## src/rtl/run_detector_pkg.sv

```systemverilog
// -----------------------------------------------------------------------------
// run_det_pkg
// Shared types and constants for the run detector slice.
//   state_e       : detector FSM state (IDLE, RUN, HIT)
//   MODE_*        : 2-bit polarity filter codes applied to the hit outputs
//   mode_permits(): whether a run of polarity pol may raise y / hit_pulse
//                   under a given mode
// -----------------------------------------------------------------------------
package run_det_pkg;

  // IDLE : no valid sample seen since reset
  // RUN  : run in progress, shorter than RUN_LEN
  // HIT  : run has reached RUN_LEN (and stays here while it continues)
  typedef enum logic [1:0] {
    IDLE = 2'b00,
    RUN  = 2'b01,
    HIT  = 2'b10
  } state_e;

  localparam logic [1:0] MODE_BOTH = 2'b00;  // report runs of either polarity
  localparam logic [1:0] MODE_ZERO = 2'b01;  // report runs of zeros only
  localparam logic [1:0] MODE_ONE  = 2'b10;  // report runs of ones only
  localparam logic [1:0] MODE_OFF  = 2'b11;  // never report

  function automatic logic mode_permits(input logic [1:0] mode, input logic pol);
    logic ok;
    ok = 1'b0;
    case (mode)
      MODE_BOTH: ok = 1'b1;
      MODE_ZERO: ok = ~pol;
      MODE_ONE:  ok = pol;
      MODE_OFF:  ok = 1'b0;
      default:   ok = 1'b0;
    endcase
    return ok;
  endfunction

endpackage

```

## src/rtl/run_detector_if.sv

```systemverilog
// -----------------------------------------------------------------------------
// run_detector_if
// Sample / result bundle of the run detector.
//   in_valid, in_bit : serial sample and its qualifier   (master -> slave)
//   mode             : polarity filter, see run_det_pkg   (master -> slave)
//   y, y_val         : hit flag and polarity of the run   (slave -> master)
//   run_len          : current run length, saturating     (slave -> master)
//   hit_pulse        : one-cycle pulse per new hit        (slave -> master)
//   ev_cnt           : hit event counter, only when RUN_DET_EVCNT_EN is defined
// Parameters CW / EVW must match the run_detector instance using it.
// -----------------------------------------------------------------------------
interface run_detector_if #(
  parameter int CW  = 8,
  parameter int EVW = 16
);

  logic          in_valid;
  logic          in_bit;
  logic [1:0]    mode;
  logic          y;
  logic          y_val;
  logic [CW-1:0] run_len;
  logic          hit_pulse;
`ifdef RUN_DET_EVCNT_EN
  logic [EVW-1:0] ev_cnt;
`endif

  if (EVW < 1) begin : g_bad_evw
    $error("run_detector_if: EVW must be at least 1");
  end

`ifdef RUN_DET_EVCNT_EN
  modport master (
    output in_valid, in_bit, mode,
    input  y, y_val, run_len, hit_pulse, ev_cnt
  );
  modport slave (
    input  in_valid, in_bit, mode,
    output y, y_val, run_len, hit_pulse, ev_cnt
  );
`else
  modport master (
    output in_valid, in_bit, mode,
    input  y, y_val, run_len, hit_pulse
  );
  modport slave (
    input  in_valid, in_bit, mode,
    output y, y_val, run_len, hit_pulse
  );
`endif

endinterface

```

## src/rtl/run_detector_sat_counter.sv

```systemverilog
// -----------------------------------------------------------------------------
// sat_counter
// Width-parametrised up-counter that saturates at all-ones.
//   clk   : rising-edge clock
//   rst   : synchronous active-high reset, clears count to 0
//   load1 : restart the count at 1 (wins over inc)
//   inc   : add one unless already saturated
//   count : current value
// -----------------------------------------------------------------------------
module sat_counter #(
  parameter int W = 8
) (
  input  logic         clk,
  input  logic         rst,
  input  logic         load1,
  input  logic         inc,
  output logic [W-1:0] count
);

  // NOTE: reset is sampled on the clock edge like any other input, so it
  // belongs inside the clocked branch rather than in the sensitivity list.
  always_ff @(posedge clk) begin
    // NOTE: state is updated with <= so every register in the design sees
    // the pre-edge values of the others, independent of block ordering.
    if (rst) begin
      count <= '0;
    end else if (load1) begin
      count <= W'(1);
    end else if (inc && (count != '1)) begin
      count <= count + W'(1);
    end
  end

endmodule

```

## src/rtl/run_detector.sv

```systemverilog
// -----------------------------------------------------------------------------
// run_detector
// Detects runs of RUN_LEN or more consecutive equal valid samples on a serial
// stream and reports them subject to a polarity filter.
//   clk  : rising-edge clock
//   rst  : synchronous active-high reset
//   bus  : run_detector_if.slave
//          in_valid/in_bit/mode in; y, y_val, run_len, hit_pulse
//          (and ev_cnt) out
// Parameters:
//   RUN_LEN : equal samples needed for a hit, 2 .. 2**CW-1
//   CW      : run-length counter width
//   EVW     : event counter width
// Optional feature: define RUN_DET_EVCNT_EN to add the wrapping hit event
// counter ev_cnt; without it the port and register do not exist.
// -----------------------------------------------------------------------------
module run_detector
  import run_det_pkg::*;
#(
  parameter int RUN_LEN = 3,
  parameter int CW      = 8,
  parameter int EVW     = 16
) (
  input  logic           clk,
  input  logic           rst,
  run_detector_if.slave  bus
);

  if (RUN_LEN < 2 || RUN_LEN > (2 ** CW) - 1) begin : g_bad_run_len
    $error("run_detector: RUN_LEN must lie in 2 .. 2**CW-1");
  end
  if (EVW < 1) begin : g_bad_evw
    $error("run_detector: EVW must be at least 1");
  end

  // Count value one short of a hit: an equal sample arriving while RUN holds
  // this value is the one that completes the run.
  localparam logic [CW-1:0] RUN_LEN_M1 = CW'(RUN_LEN - 1);

  state_e        state;
  logic          y_val_q;
  logic          pulse_q;
  logic [CW-1:0] run_len_q;

  logic load1;
  logic inc;
  logic enter_hit;
  logic pulse_next;

  // NOTE: every signal assigned here gets a default first, so no path leaves
  // one unassigned and no latch is inferred.
  always_comb begin
    load1     = 1'b0;
    inc       = 1'b0;
    enter_hit = 1'b0;
    if (bus.in_valid) begin
      if (state == IDLE || bus.in_bit != y_val_q) begin
        load1 = 1'b1;
      end else begin
        inc       = 1'b1;
        enter_hit = (state == RUN) && (run_len_q == RUN_LEN_M1);
      end
    end
  end

  // The pulse is qualified by the mode in force on the edge that completes
  // the run; the new run has the polarity of the sample being taken.
  assign pulse_next = enter_hit && mode_permits(bus.mode, bus.in_bit);

  sat_counter #(
    .W (CW)
  ) u_run_len (
    .clk   (clk),
    .rst   (rst),
    .load1 (load1),
    .inc   (inc),
    .count (run_len_q)
  );

  always_ff @(posedge clk) begin
    if (rst) begin
      state   <= IDLE;
      y_val_q <= 1'b0;
      pulse_q <= 1'b0;
    end else begin
      pulse_q <= pulse_next;
      if (load1) begin
        // First sample after reset, or a polarity change: a fresh run of 1,
        // which is always below RUN_LEN.
        state   <= RUN;
        y_val_q <= bus.in_bit;
      end else if (enter_hit) begin
        state <= HIT;
      end
      // An equal sample in HIT keeps HIT; the counter handles saturation.
    end
  end

`ifdef RUN_DET_EVCNT_EN
  logic [EVW-1:0] ev_cnt_q;

  // Counts on the same edge that raises hit_pulse, so ev_cnt already
  // includes the pulse currently visible.
  always_ff @(posedge clk) begin
    if (rst) begin
      ev_cnt_q <= '0;
    end else if (pulse_next) begin
      ev_cnt_q <= ev_cnt_q + EVW'(1);
    end
  end

  assign bus.ev_cnt = ev_cnt_q;
`endif

  // y is a function of registered state and the live mode, so a mode change
  // is reflected without disturbing the run.
  assign bus.y         = (state == HIT) && mode_permits(bus.mode, y_val_q);
  assign bus.y_val     = y_val_q;
  assign bus.run_len   = run_len_q;
  assign bus.hit_pulse = pulse_q;

endmodule
```

## src/flat_wrapper.sv

```systemverilog
// flat-port wrapper written by rule: the top's interface ports become plain ports
module run_detector_flat import run_det_pkg::*;
#(
  parameter int RUN_LEN = 3,
  parameter int CW      = 8,
  parameter int EVW     = 16
)
  (clk, rst, bus_in_valid, bus_in_bit, bus_mode, bus_y, bus_y_val, bus_run_len, bus_hit_pulse);
  run_detector_if #(.CW(CW), .EVW(EVW)) bus_i ();
  input  logic clk;
  input  logic rst;
  input wire logic [$bits(bus_i.in_valid)-1:0] bus_in_valid;
  input wire logic [$bits(bus_i.in_bit)-1:0] bus_in_bit;
  input wire logic [$bits(bus_i.mode)-1:0] bus_mode;
  output wire logic [$bits(bus_i.y)-1:0] bus_y;
  output wire logic [$bits(bus_i.y_val)-1:0] bus_y_val;
  output wire logic [$bits(bus_i.run_len)-1:0] bus_run_len;
  output wire logic [$bits(bus_i.hit_pulse)-1:0] bus_hit_pulse;
  assign bus_i.in_valid = bus_in_valid;
  assign bus_i.in_bit = bus_in_bit;
  assign bus_i.mode = bus_mode;
  assign bus_y = bus_i.y;
  assign bus_y_val = bus_i.y_val;
  assign bus_run_len = bus_i.run_len;
  assign bus_hit_pulse = bus_i.hit_pulse;
  run_detector #(.RUN_LEN(RUN_LEN), .CW(CW), .EVW(EVW)) u_core (.clk(clk), .rst(rst), .bus(bus_i));
endmodule
```

## config.mk

```make
export PLATFORM = asap7
export DESIGN_NAME = run_detector_flat
export DESIGN_NICKNAME = d
export VERILOG_FILES = /design/src/rtl/run_detector_pkg.sv /design/src/rtl/run_detector_if.sv /design/src/rtl/run_detector_sat_counter.sv /design/src/rtl/run_detector.sv /design/src/flat_wrapper.sv
export SDC_FILE = /design/constraint.sdc
export NUM_CORES = 1
export LEC_CHECK = 0
export BUFFER_PORTS_ARGS = -buffer_cell BUFx2_ASAP7_75t_R
export CELL_PAD_IN_SITES_DETAIL_PLACEMENT = 1
export CELL_PAD_IN_SITES_GLOBAL_PLACEMENT = 1
export CORE_MARGIN = 2
export CORE_UTILIZATION = 42
export CORNER = TC
export CTS_CLUSTER_SIZE = 28
export DETAILED_ROUTE_END_ITERATION = 7
export HOLD_SLACK_MARGIN = 2.0
export PLACE_DENSITY_LB_ADDON = 0.15
export SLEW_MARGIN = 0
export SYNTH_ARGS = -nofsm -noshare
export SYNTH_HDL_FRONTEND = slang
export SYNTH_HIERARCHICAL = 1
export SYNTH_MINIMUM_KEEP_SIZE = 0
export SYNTH_SLANG_ARGS = --single-unit
```

## constraint.sdc

```tcl
# times in ps, capacitances in fF
create_clock -name clk -period 390 [get_ports clk]
set_input_delay 78 -clock clk [delete_from_list [all_inputs] [get_ports clk]]
set_output_delay 78 -clock clk [all_outputs]
set_load 1 [all_outputs]
```

=== Word level (Yosys, flattened, before mapping) ===
Index checks and enable logic that the tools add are counted.

* Bits in registers: 12
* Input bits: 6
* Word-level logic and storage cells: 39

* Add/sub/neg operators: 1
* Equal/unequal tests: 8
* Muxes and demuxes: 12
* Bitwise gates (word level): 2
* Reductions and logical operators: 10

{| class="wikitable"
|+ Operator list
! operator !! count
|-
| 1-bit two-way mux || 10
|-
| 8-bit by 1-bit adder with 8-bit output (second input constant) || 1
|-
| 8-bit by 2-bit == test with 1-bit output (second input constant) || 1
|-
| 8-bit inequality test (second input constant) || 1
|-
| 1-bit case mux with 4 select lines || 2
|-
| 2-bit == test (second input constant) || 3
|-
| 2-bit by 1-bit == test with 1-bit output (second input constant) || 2
|-
| 1-bit logical AND || 4
|-
| 2-bit logical NOT || 2
|-
| 2-bit nonzero test || 2
|-
| 1-bit NOT || 2
|-
| 2-bit OR reduction || 1
|-
| 1-bit logical OR || 1
|-
| 1-bit inequality test || 1
|}

=== Logic depth before layout (Yosys ltp) ===
Gate-level depths: netlist of the first run.

* Depth after elaboration: 7
* Depth in mapped cells: 7
* Gate-level depth less buffers: 7

=== Cells and area by module ===
The synthesis of the first run kept the hierarchy.

{| class="wikitable"
|+ Modules (own cells, without submodules)
! module !! instances !! cells each !! area each (um2) !! seq. area each (um2)
|-
| sat_counter || 1 || 46 || 5.526 || 2.333
|-
| run_detector || 1 || 31 || 3.528 || 1.166
|}

=== Worst setup path after synthesis of the first run ===
OpenSTA, ideal clock, no wires.

* Path kind: register to register
* Start point: register u_core.y_val_q, in the netlist u_core/bus.y_val
* End point: register u_core.u_run_len.count[6]
* Setup time: 20.2 ps
* Data arrival time: 256.5 ps
* Data required time: 369.8 ps
* Slack: 113.3 ps
* Cell stages (with the launch flop): 8
* Buffers on the path: 0
* Path through: DFFHQNx1 XNOR2x1 AO21x1 NOR2x1 INVx1 OR4x1 NAND2x1 AND3x2

* Word-level cells in the longest chain between the ends: 5

{| class="wikitable"
|+ RTL lines
! what !! line !! text
|-
| start: declaration || run_detector.sv:41 || <nowiki>logic y_val_q;</nowiki>
|-
| start signal: assignment || run_detector.sv:91 || <nowiki>y_val_q <= bus.in_bit;</nowiki>
|-
| 1-bit inequality test || run_detector.sv:57 || <nowiki>if (state == IDLE || bus.in_bit != y_val_q) begin</nowiki>
|-
| 1-bit logical OR || run_detector.sv:57 ||
|-
| 1-bit two-way mux || run_detector.sv:57 ||
|-
| 1-bit two-way mux || run_detector.sv:56 || <nowiki>if (bus.in_valid) begin</nowiki>
|-
| net u_core.inc || run_detector.sv:46 || <nowiki>logic inc;</nowiki>
|-
| 1-bit logical AND || run_detector_sat_counter.sv:29 || <nowiki>end else if (inc && (count != '1)) begin</nowiki>
|-
| end signal: assignment || run_detector_sat_counter.sv:30 || <nowiki>count <= count + W'(1);</nowiki>
|-
| end: declaration || run_detector_sat_counter.sv:17 || <nowiki>output logic [W-1:0] count</nowiki>
|}

The timed path passes the listed nets, and every way through them passes these cells.
A chain may end at the register's enable or synchronous reset.

=== Worst setup path after layout of the first run ===
Same ends and word-level chain as after synthesis.

==> results of run 1 <==
==> critical path: stages, from the launching register on <==
cell      delay (ps)
DFFHQNx1          75
XNOR2x1           31
AO21x1            32
NOR2x1            19
INVx1             22
OR4x1             54
NAND2x1           16
AND3x2            29
==> power groups by stage <==
stage                     clock network, mW  logic (mW)  registers, mW
after floorplan                           0     0.00624         0.0400
after global placement                    0     0.00891         0.0402
after detailed placement                  0     0.00905         0.0402
after CTS                            0.0251     0.00908         0.0387
after global routing                 0.0264     0.00942         0.0388
final                                0.0252     0.00895         0.0387
==> metal layers <==
| layer | track usage, % | part of all wire, % | vias up |
|---|---|---|---|
| M4 | 1.39 | 5.4 | 12 |
| M5 | 1.95 | 5.9 | 0 |
| M2 | 5.92 | 43 | 367 |
| M7 | 0 | 0 | - |
| M1 | - | - | 296 |
| M6 | 0 | 0 | 0 |
| M3 | 5.70 | 45 | 21 |
==> cell type report <==
cell class | count | share of cell area, %
multi-input combinational | 48 | 41.9
sequential | 12 | 30.5
timing repair buffer | 16 | 10.2
tap | 32 | 8.12
inverter | 17 | 6.47
clock buffer | 4 | 2.92
==> stage by stage <==
step / std cells / worst slack [ps]
final: 129 / 100
after global routing: 129 / 89.7
after CTS: 129 / 100
after detailed placement: 125 / 75.1
after global placement: 125 / 80.1
after floorplan: 77 / 113
==> flip-flops by register name, indices dropped and copies added (netlist names) <==
signal / flops
u_core/state: 2
u_core/bus.y_val: 1
u_core/bus.hit_pulse: 1
u_core/u_run_len/count: 8
==> logic make-up after synthesis <==
| logic type | count (synthesis) | synth area share [%] |
|---|---|---|
| and+or+nand+nor | 32 | 32.2 |
| AOI/OAI and AO/OA | 14 | 17.2 |
| buffers and inverters | 17 | 8.21 |
| DFF | 12 | 38.6 |
| xor gates and xnor gates | 2 | 3.70 |
==> layout by cell type (no fill, tap or decap), types with 2 or more instances in the layout <==
cell / count
NOR2x1: 9
OR3x1: 4
AND3x1: 4
OA211x2: 5
BUFx2: 19
INVx1: 17
NAND2x1: 5
AO21x1: 4
DFFHQNx1: 12
AND2x2: 2
OR4x1: 7
==> worst paths after layout <==
check	startpoint	to	slack, ps
max reg2reg	u_core/bus.y_val$_SDFFE_PP0P_	u_core/u_run_len/count[6]$_SDFFE_PP0P_	100
min	rst	u_core/u_run_len/count[0]$_SDFFE_PP0P_	50
max	u_core/bus.y_val$_SDFFE_PP0P_	u_core/u_run_len/count[6]$_SDFFE_PP0P_	100
min reg2reg	u_core/state[1]$_SDFFE_PP0P_	u_core/state[1]$_SDFFE_PP0P_	63
==> metrics.yaml, run 1 <==
synthesis:
  yosys-top-cells-area: "DFFHQNx1 (39%), NOR2x1 (8.7%), INVx1 (8.2%), OR4x1 (7.9%), OA211x2 (6.4%)"
  netlist_area_sq_um: 9.05
  synth_warnings: 34
  synth_top_area_cell: "DFFHQNx1"
  synth_most_common_cell: "INVx1"
  synth_cell_type_count: 18
  syn_avg_cell_area_sq_um: 0.118
  ys_ff_latch: 12
  ys_seq_area_share_pct: 38.6
  synth_flop_cell: "DFFHQNx1"
  syn-num-nets: 83
  yosysTopAreaCellShare_pct: 38.6
  synth_async_sr_flop_share_pct: 0
  synthTopCellsByCount: "INVx1 (17), DFFHQNx1 (12), NOR2x1 (9)"
  synth_cells: 77
timing:
  maxSlewViolCount: 0
  setup_tns_ps: 0
  fmax_ghz: 3.45
  rsz0062_at_grt: "false"
  finalCritPeriodShare_pct: 74.3
  worst_slew_pin_slew_ps: 59.4
  hold_slack_ps: 50.4
  hold_viol_final: 0
  setup_viol: 0
  slew_headroom_pct: 81.4
  skew_ps: 2.54
  fin_crit_ps: 290
clock_tree:
  cts_resized: 0
  cts_buffer_depth: 2
  cts_tree: "built"
  htreeDepth: 1
  path_clk_slew_ps: 24
  clk_latency_ps: 41
  cts_hold_buf: 0
  cts_buffers: 3
  cts_setup_buffers: 0
  numClockSinks: 12
  clock-root-buffer: "BUFx2"
critical_path:
  worstSetupEndpointType: "register"
  arrival_ps: 320
  cp-start-kind: "register"
  worstSetupPathType: "reg2reg"
  reg2regPathDepth: 7
  cp_max_fo: 5
  crit_required_ps: 420
placement:
  gp_congestion: 0.519
  port-buffer-count: 16
  dp_hpwl_microns: 158
  dpl-instance-area_sq_um: 11.2
drt:
  post_drt_wl_per_cell_microns: 1.44
  wl_m4_microns: 10
  via_count: 696
  via_per_inst: 5.40
  ant_nets: 0
  drt_pre_antenna_iters: 2
  wl_microns: 186
  wl_m3_microns: 84
  drc: 0
  wl_m2_microns: 80
  first_iter_violations: 13
cells_and_area:
  antennaDiodeCount: 0
  drive_above_1_share_pct: 30.9
  seq_area_sq_um: 3.50
  area_delta_synth_final_pct: 26.9
  nets: 104
  postLayoutCoreUtil_pct: 57.9
  multi_input_area_sq_um: 4.81
  fin_area_sq_um: 11.5
  nFillCells: 171
power_and_ir_drop:
  p_per_area_nw_per_um2: 6340
  leakage_nw: 9.75
  intPower_mw: 0.0541
  switching_power_mw: 0.0187
  pwr-share-seq_pct: 53.1
  netSwitchingFraction_pct: 25.7
  combPwrFrac_pct: 12.3
  p_clk_share_pct: 34.6
  vdd_drop_max_mv: 1.56
  totalPowerFinal_mw: 0.0729
die:
  die_area_sq_um: 74.7
  initial_core_util_pct: 45.7
  ios: 17
  die_h_microns: 8.64
  rows: 16
  die-width_microns: 8.64
  core_area_sq_um: 19.8
global_route:
  grt_pass1_vias: 699
  grt_max_degree: 8
  grt_pass1_wl_microns: 300
  grt-ovfl-total: 0
  track_usage_pct: 3.05
min_path:
  hp-class: "in2reg"
  holdPathStages: 2
run_status:
  outcome: "complete, no violations"
flow_run:
  max_cap_viol_count: 0
(Power assumes the default switching activity.)
==> inputs of run 2 (changes only) <==
ABC_AREA = 1   (was unset)
clock period = 280 ps   (was 390 ps; I/O delays follow)
==> run 2 against run 1 <==
  * Synthesized cell count up 31%
  * Core utilization down 4.0 points
  * Clock skew down 0.13 ps
  * Clock power up 8.3%
  * Final cell count up 24%
  * Routed wire length up 14%
  * Global-route usage up 0.28 points
==> metrics.yaml, run 2 <==
timing:
  fin_crit_ps: 247
  worst_slew_pin_slew_ps: 86.4  # +27.0 ps
  setup_viol: 0  # unchanged
  hold_viol_final: 0  # unchanged
  maxSlewViolCount: 0  # unchanged
  finalCritPeriodShare_pct: 88.3
  setup_tns_ps: 0  # unchanged
  rsz0062_at_grt: "false"
  fmax_ghz: 4.04
  slew_headroom_pct: 73.0  # -8.4 points
  skew_ps: 2.41  # -0.130 ps
power_and_ir_drop:
  p_per_area_nw_per_um2: 6890  # +8.7%
  vdd_drop_max_mv: 2.23  # +43%
  leakage_nw: 11.7  # +20%
drt:
  drt_pre_antenna_iters: 2  # unchanged
  wl_m2_microns: 87  # +8.8%
  wl_m3_microns: 97  # +15%
  ant_nets: 0  # unchanged
  via_per_inst: 4.94  # -8.4%
  wl_m4_microns: 11  # +10%
  via_count: 791  # +14%
  wl_microns: 212  # +14%
  first_iter_violations: 34  # +21
  post_drt_wl_per_cell_microns: 1.33  # -8.1%
  drc: 0  # unchanged
clock_tree:
  cts_buffers: 3  # unchanged
  htreeDepth: 1  # unchanged
  cts_hold_buf: 0  # unchanged
  path_clk_slew_ps: 22  # -2 ps
  cts_setup_buffers: 0  # unchanged
  cts_tree: "built"
  cts_buffer_depth: 2  # unchanged
  clock-root-buffer: "BUFx2"
  numClockSinks: 12  # unchanged
  cts_resized: 0  # unchanged
  clk_latency_ps: 40  # about the same
critical_path:
  worstSetupEndpointType: "output port"
  cp-start-kind: "register"
  r2r_start: "u_core/state[1]$_SDFFE_PP0P_"
  crit_chain: "INVx1, NAND2x1, AND4x1, BUFx2"
  crit_start: "u_core/bus.y_val$_SDFFE_PP0P_"
  crit_required_ps: 224  # -196 ps
  arrival_ps: 191  # -129 ps
  regToRegSetupSlack_ps: 36  # -64 ps
  cp_max_fo: 3  # -2
  crit_slowest_cell: "DFFHQNx1"
  worstSetupPathType: "reg2out"
  crit_path_max_incr_delay_ps: 66  # -9 ps
cells_and_area:
  regMostFlops: "u_core/u_run_len/count"
  largest_reg_flops: 8  # unchanged
  final_cell_mix: "INVx1 (22), BUFx2 (19), NAND2x1 (12), NOR2x1 (12), DFFHQNx1 (12)"
  nets: 130  # +25%
  largestRegisters: "u_core/u_run_len/count x8, u_core/state x2"
  seq_area_sq_um: 3.50  # unchanged
  fin_area_sq_um: 14.5  # +26%
  layout_commonest_cell: "INVx1"
  antennaDiodeCount: 0  # unchanged
  postLayoutCoreUtil_pct: 54.0  # -4.0 points
  area_delta_synth_final_pct: 22.5
  nFillCells: 208  # +22%
  multi_input_area_sq_um: 7.23  # +50%
  drive_above_1_share_pct: 36.1  # +5.1 points
synthesis:
  netlist_area_sq_um: 11.8  # +31%
  synth_most_common_cell: "INVx1"
  ys_seq_area_share_pct: 29.6  # -9.1 points
  synth_cell_type_count: 21  # +3
  synthTopCellsByCount: "INVx1 (22), DFFHQNx1 (12), NAND2x1 (12), NOR2x1 (12), OAI21x1 (8)"
  synth_warnings: 34  # unchanged
  ys_ff_latch: 12  # unchanged
  syn-num-nets: 107  # +29%
  synth_cells: 101  # +31%
  yosysTopAreaCellShare_pct: 29.6  # -9.1 points
  synth_async_sr_flop_share_pct: 0  # unchanged
  syn_avg_cell_area_sq_um: 0.117  # -0.31%
  yosys-top-cells-area: "DFFHQNx1 (30%), NAND2x1 (8.9%), NOR2x1 (8.9%), INVx1 (8.1%), OAI21x1 (7.9%)"
  synth_top_area_cell: "DFFHQNx1"
  synth_flop_cell: "DFFHQNx1"
flow_run:
  max_cap_viol_count: 0  # unchanged
run_status:
  outcome: "complete, no violations"
die:
  die_h_microns: 9.31  # +7.7%
  die_area_sq_um: 86.7  # +16%
  die-width_microns: 9.31  # +7.7%
  initial_core_util_pct: 44.1  # -1.6 points
  rows: 19  # +3
  ios: 17  # unchanged
  core_area_sq_um: 26.9  # +36%
placement:
  gp_congestion: 0.495  # -4.7%
  dpl-instance-area_sq_um: 14.3  # +28%
  port-buffer-count: 16  # unchanged
  dp_hpwl_microns: 190  # +20%
global_route:
  grt_pass1_vias: 859  # +23%
  grt_max_degree: 10  # +2
  grt_pass1_wl_microns: 371  # +24%
  track_usage_pct: 3.33  # +0.28 points
  grt-ovfl-total: 0  # unchanged
min_path:
  hold_start: "rst"
  hp-class: "in2reg"
## run 2: cell count changes after synthesis, sizes merged, moves of 4 or more
cell and delta:
OA21 +4, NAND2 +10, OR4 -7, AND3 -4, OAI21 +7, AOI21 +6, NOR2 +9, INV +7
OA211 -5
## run 2: metrics by stage
step | cells | hold slack, ps | power, mW | worst slack, ps
5_1_grt | 160 | 30.7 | 0.103 | 24.2
2_1_floorplan | 101 | 50.7 | 0.0695 | 20.7
4_1_cts | 160 | 29.8 | 0.101 | 31.5
6_report | 160 | 31.5 | 0.100 | 32.7
3_5_place_dp | 157 | 58.8 | 0.0749 | 21.5
3_3_place_gp | 157 | 57.9 | 0.0747 | 23.4
## run 2: routing by layer
metal  up-vias  part of all wire [%]  global-route usage (%)
M2         409                    41                    6.61
M1         348                     -                       -
M5           0                   6.6                    2.20
M6           0                     0                       0
M4          13                   5.2                    1.34
M3          21                    46                    6.20
M7           -                     0                       0
## run 2: area by class of cell
cell class,count,share of cell area (%)
multi-input cells,65,49.8
flip-flops and latches,12,24.1
repair buffers,18,9.25
inverters,24,7.64
well taps,38,7.64
clock buffers,3,1.51
## run 2: worst paths after layout
check,to,depth (start not counted)
min,u_core/u_run_len/count[0]$_SDFFE_PP0P_,2
max,bus_y,4
min reg2reg,u_core/u_run_len/count[7]$_SDFFE_PP0P_,1
max reg2reg,u_core/u_run_len/count[5]$_SDFFE_PP0P_,7
## run 2: cells by family (layout without fill, tap and decap cells)
group           after synthesis  in the layout  synth area share [%]
xor+xnor                      1              1                  1.35
flops                        12             12                  29.6
compound gates               21             21                  20.0
simple gates                 43             43                  39.8
buf+inv                      24             45                  9.36
## run 2: worst max-delay path: cells and delay by family (launching register included)
family	cells	cell delay, ps
buffers and inverters	2	42
DFF	1	66
and+or+nand+nor	2	43
## run 2: power by group
part | switching [mW] | internal (mW) | leakage, nW
sequential | 0.00146 | 0.0517 | 2.65
clock | 0.0162 | 0.0111 | 0.205
combinational | 0.0120 | 0.00750 | 8.85
total | 0.0297 | 0.0703 | 11.7
==> inputs of run 3 (changes only) <==
ABC_AREA = unset   (was 1)
CORE_UTILIZATION = 39   (was 42)
==> run 3 against run 2 <==
  * Routed wire length is 9.0% lower
  * Register-to-register slack worse by 17 ps
  * Critical path depth is 3 higher
  * Sequential cell count stayed put
  * Clock power hardly changed
  * Final area is 18% lower
==> metrics.yaml, run 3 (same netlist as run 1, synthesis figures left out) <==
run_status:
  outcome: "complete, no violations"
timing:
  fin_crit_ps: 261  # +13.7 ps
  hold_viol_final: 0  # unchanged
  skew_ps: 2.25  # -0.159 ps
  setup_viol: 0  # unchanged
  setup_tns_ps: 0  # unchanged
  slew_headroom_pct: 81.5  # +8.5 points
  rsz0062_at_grt: "false"
  worst_slew_pin_slew_ps: 59.3  # -27.1 ps
  finalCritPeriodShare_pct: 93.2  # +4.9 points
  fmax_ghz: 3.83  # -5.2%
  maxSlewViolCount: 0  # unchanged
cells_and_area:
  largest_reg_flops: 8  # unchanged
  antennaDiodeCount: 0  # unchanged
  nets: 110  # -15%
  largestRegisters: "u_core/u_run_len/count x8, u_core/state x2"
  final_cell_mix: "BUFx2 (19), INVx1 (17), DFFHQNx1 (12)"
  area_delta_synth_final_pct: 32.0
  regMostFlops: "u_core/u_run_len/count"
  drive_above_1_share_pct: 34.3  # -1.8 points
  layout_commonest_cell: "BUFx2"
drt:
  drc: 0  # unchanged
  drt_pre_antenna_iters: 3  # +1
  wl_microns: 193  # -9.0%
  first_iter_violations: 13  # -62%
  post_drt_wl_per_cell_microns: 1.42  # +7.1%
  via_count: 728  # -8.0%
  via_per_inst: 5.35  # +8.3%
  ant_nets: 0  # unchanged
power_and_ir_drop:
  netSwitchingFraction_pct: 26.2  # -3.5 points
  p_clk_share_pct: 28.3  # +1.0 points
  pwr-share-seq_pct: 55.3  # +2.1 points
  totalPowerFinal_mw: 0.0962  # -3.7%
  combPwrFrac_pct: 16.4  # -3.1 points
  switching_power_mw: 0.0252  # -15%
  p_per_area_nw_per_um2: 8050  # +17%
  vdd_drop_max_mv: 2.51  # +12%
  intPower_mw: 0.0711  # +1.0%
  leakage_nw: 10.5  # -10%
critical_path:
  critPathTopFamily: "simple AND/OR/NAND/NOR gates"
  worstPathBufferInverterCount: 1  # -1
  worstSetupEndpointType: "register"
  arrival_ps: 290  # +99 ps
  cp-start-kind: "register"
  crit_slowest_cell: "DFFHQNx1"
  cp_max_fo: 4  # +1
  worstSetupPathType: "reg2reg"
  crit_path_max_incr_delay_ps: 61  # -5 ps
  crit_chain: "XNOR2x1, AO21x1, NOR2x1, INVx1, OR4x1, NAND2x1, AND3x2"
  crit_required_ps: 309  # +85 ps
global_route:
  grt_pass1_vias: 731  # -15%
  grt_max_degree: 8  # -2
  grt_pass1_wl_microns: 323  # -13%
  track_usage_pct: 3.21  # -0.12 points
  grt-ovfl-total: 0  # unchanged
min_path:
  hp-class: "in2reg"
clock_tree:
  cts_buffers: 3  # unchanged
  numClockSinks: 12  # unchanged
  clk_latency_ps: 40  # about the same
  cts_setup_buffers: 0  # unchanged
  path_clk_slew_ps: 22  # about the same
  cts_hold_buf: 0  # unchanged
  htreeDepth: 1  # unchanged
  clock-root-buffer: "BUFx2"
  cts_buffer_depth: 2  # unchanged
  cts_resized: 0  # unchanged
  cts_tree: "built"
die:
  die_area_sq_um: 77.8  # -10%
  ios: 17  # unchanged
  die_h_microns: 8.82  # -5.3%
  initial_core_util_pct: 41.5  # -2.5 points
  core_area_sq_um: 21.8  # -19%
  die-width_microns: 8.82  # -5.3%
  rows: 17  # -2
placement:
  dp_hpwl_microns: 166  # -12%
  port-buffer-count: 16  # unchanged
  gp_congestion: 0.492  # -0.51%
flow_run:
  max_cap_viol_count: 0  # unchanged
-- run 3: cell count changes in the layout (fill, tap and decap cells not counted), sizes merged, moves of 4 or more --
cell,before,now
OA211,0,5
AOI21,7,1
OAI21,8,1
OA21,5,1
OR4,0,7
AND3,1,5
NAND2,15,5
BUF,21,25
INV,24,17
NOR2,18,9
-- run 3: final cells by class --
| type | count | area [sq um] |
|---|---|---|
| Tap cell | 34 | 0.991 |
| Sequential cell | 12 | 3.50 |
| Timing Repair Buffer | 22 | 1.69 |
| Clock buffer | 3 | 0.219 |
| Inverter | 17 | 0.744 |
| Fill cell | 176 | 9.86 |
| Multi-Input combinational cell | 48 | 4.81 |
-- run 3: metrics by stage --
stage | setup WS [ps] | hold slack [ps] | cells | util (%) | area, sq um
after floorplan | 3.26 | 50.7 | 77 | - | 9.05
after global placement | 7.55 | 63.9 | 133 | 53.8 | 11.7
after detailed placement | 1.63 | 62.9 | 133 | 53.8 | 11.7
after CTS | 18.9 | 30.5 | 136 | 54.8 | 12.0
after global routing | 9.02 | 30.5 | 136 | 54.8 | 12.0
final | 19.0 | 30.4 | 136 | 54.8 | 12.0
-- run 3: power by group through the flow --
stage	clock network [mW]	logic [mW]	registers [mW]
3_5_place_dp	0	0.0159	0.0553
6_report	0.0273	0.0158	0.0532
3_3_place_gp	0	0.0156	0.0552
4_1_cts	0.0276	0.0160	0.0532
5_1_grt	0.0289	0.0167	0.0533
2_1_floorplan	0	0.00869	0.0557
-- run 3: final timing paths --
kind	startpoint	end	slack [ps]	cells past startpoint
worst max-delay path	u_core/bus.y_val$_SDFFE_PP0P_	u_core/u_run_len/count[6]$_SDFFE_PP0P_	19	7
worst min-delay path	rst	u_core/u_run_len/count[0]$_SDFFE_PP0P_	30	2
worst min register to register	u_core/state[1]$_SDFFE_PP0P_	u_core/state[1]$_SDFFE_PP0P_	64	1
worst max register to register	u_core/bus.y_val$_SDFFE_PP0P_	u_core/u_run_len/count[6]$_SDFFE_PP0P_	19	7
-- run 3: routing by layer --
metal  vias up  track usage, %  wire (microns)
M1         308               -               -
M2         375            6.91              80
M3          33            5.81              88
M4          12            1.42              15
M5           0            1.59              10
M6           0               0               0
M7           -               0               0
-- run 3: worst register-to-register path, stage delays in order, from the launching register on --
cell and delay (ps):
DFFHQNx1 61, XNOR2x1 26, AO21x1 27, NOR2x1 17
INVx1 19, OR4x1 53, NAND2x1 18, AND3x2 29
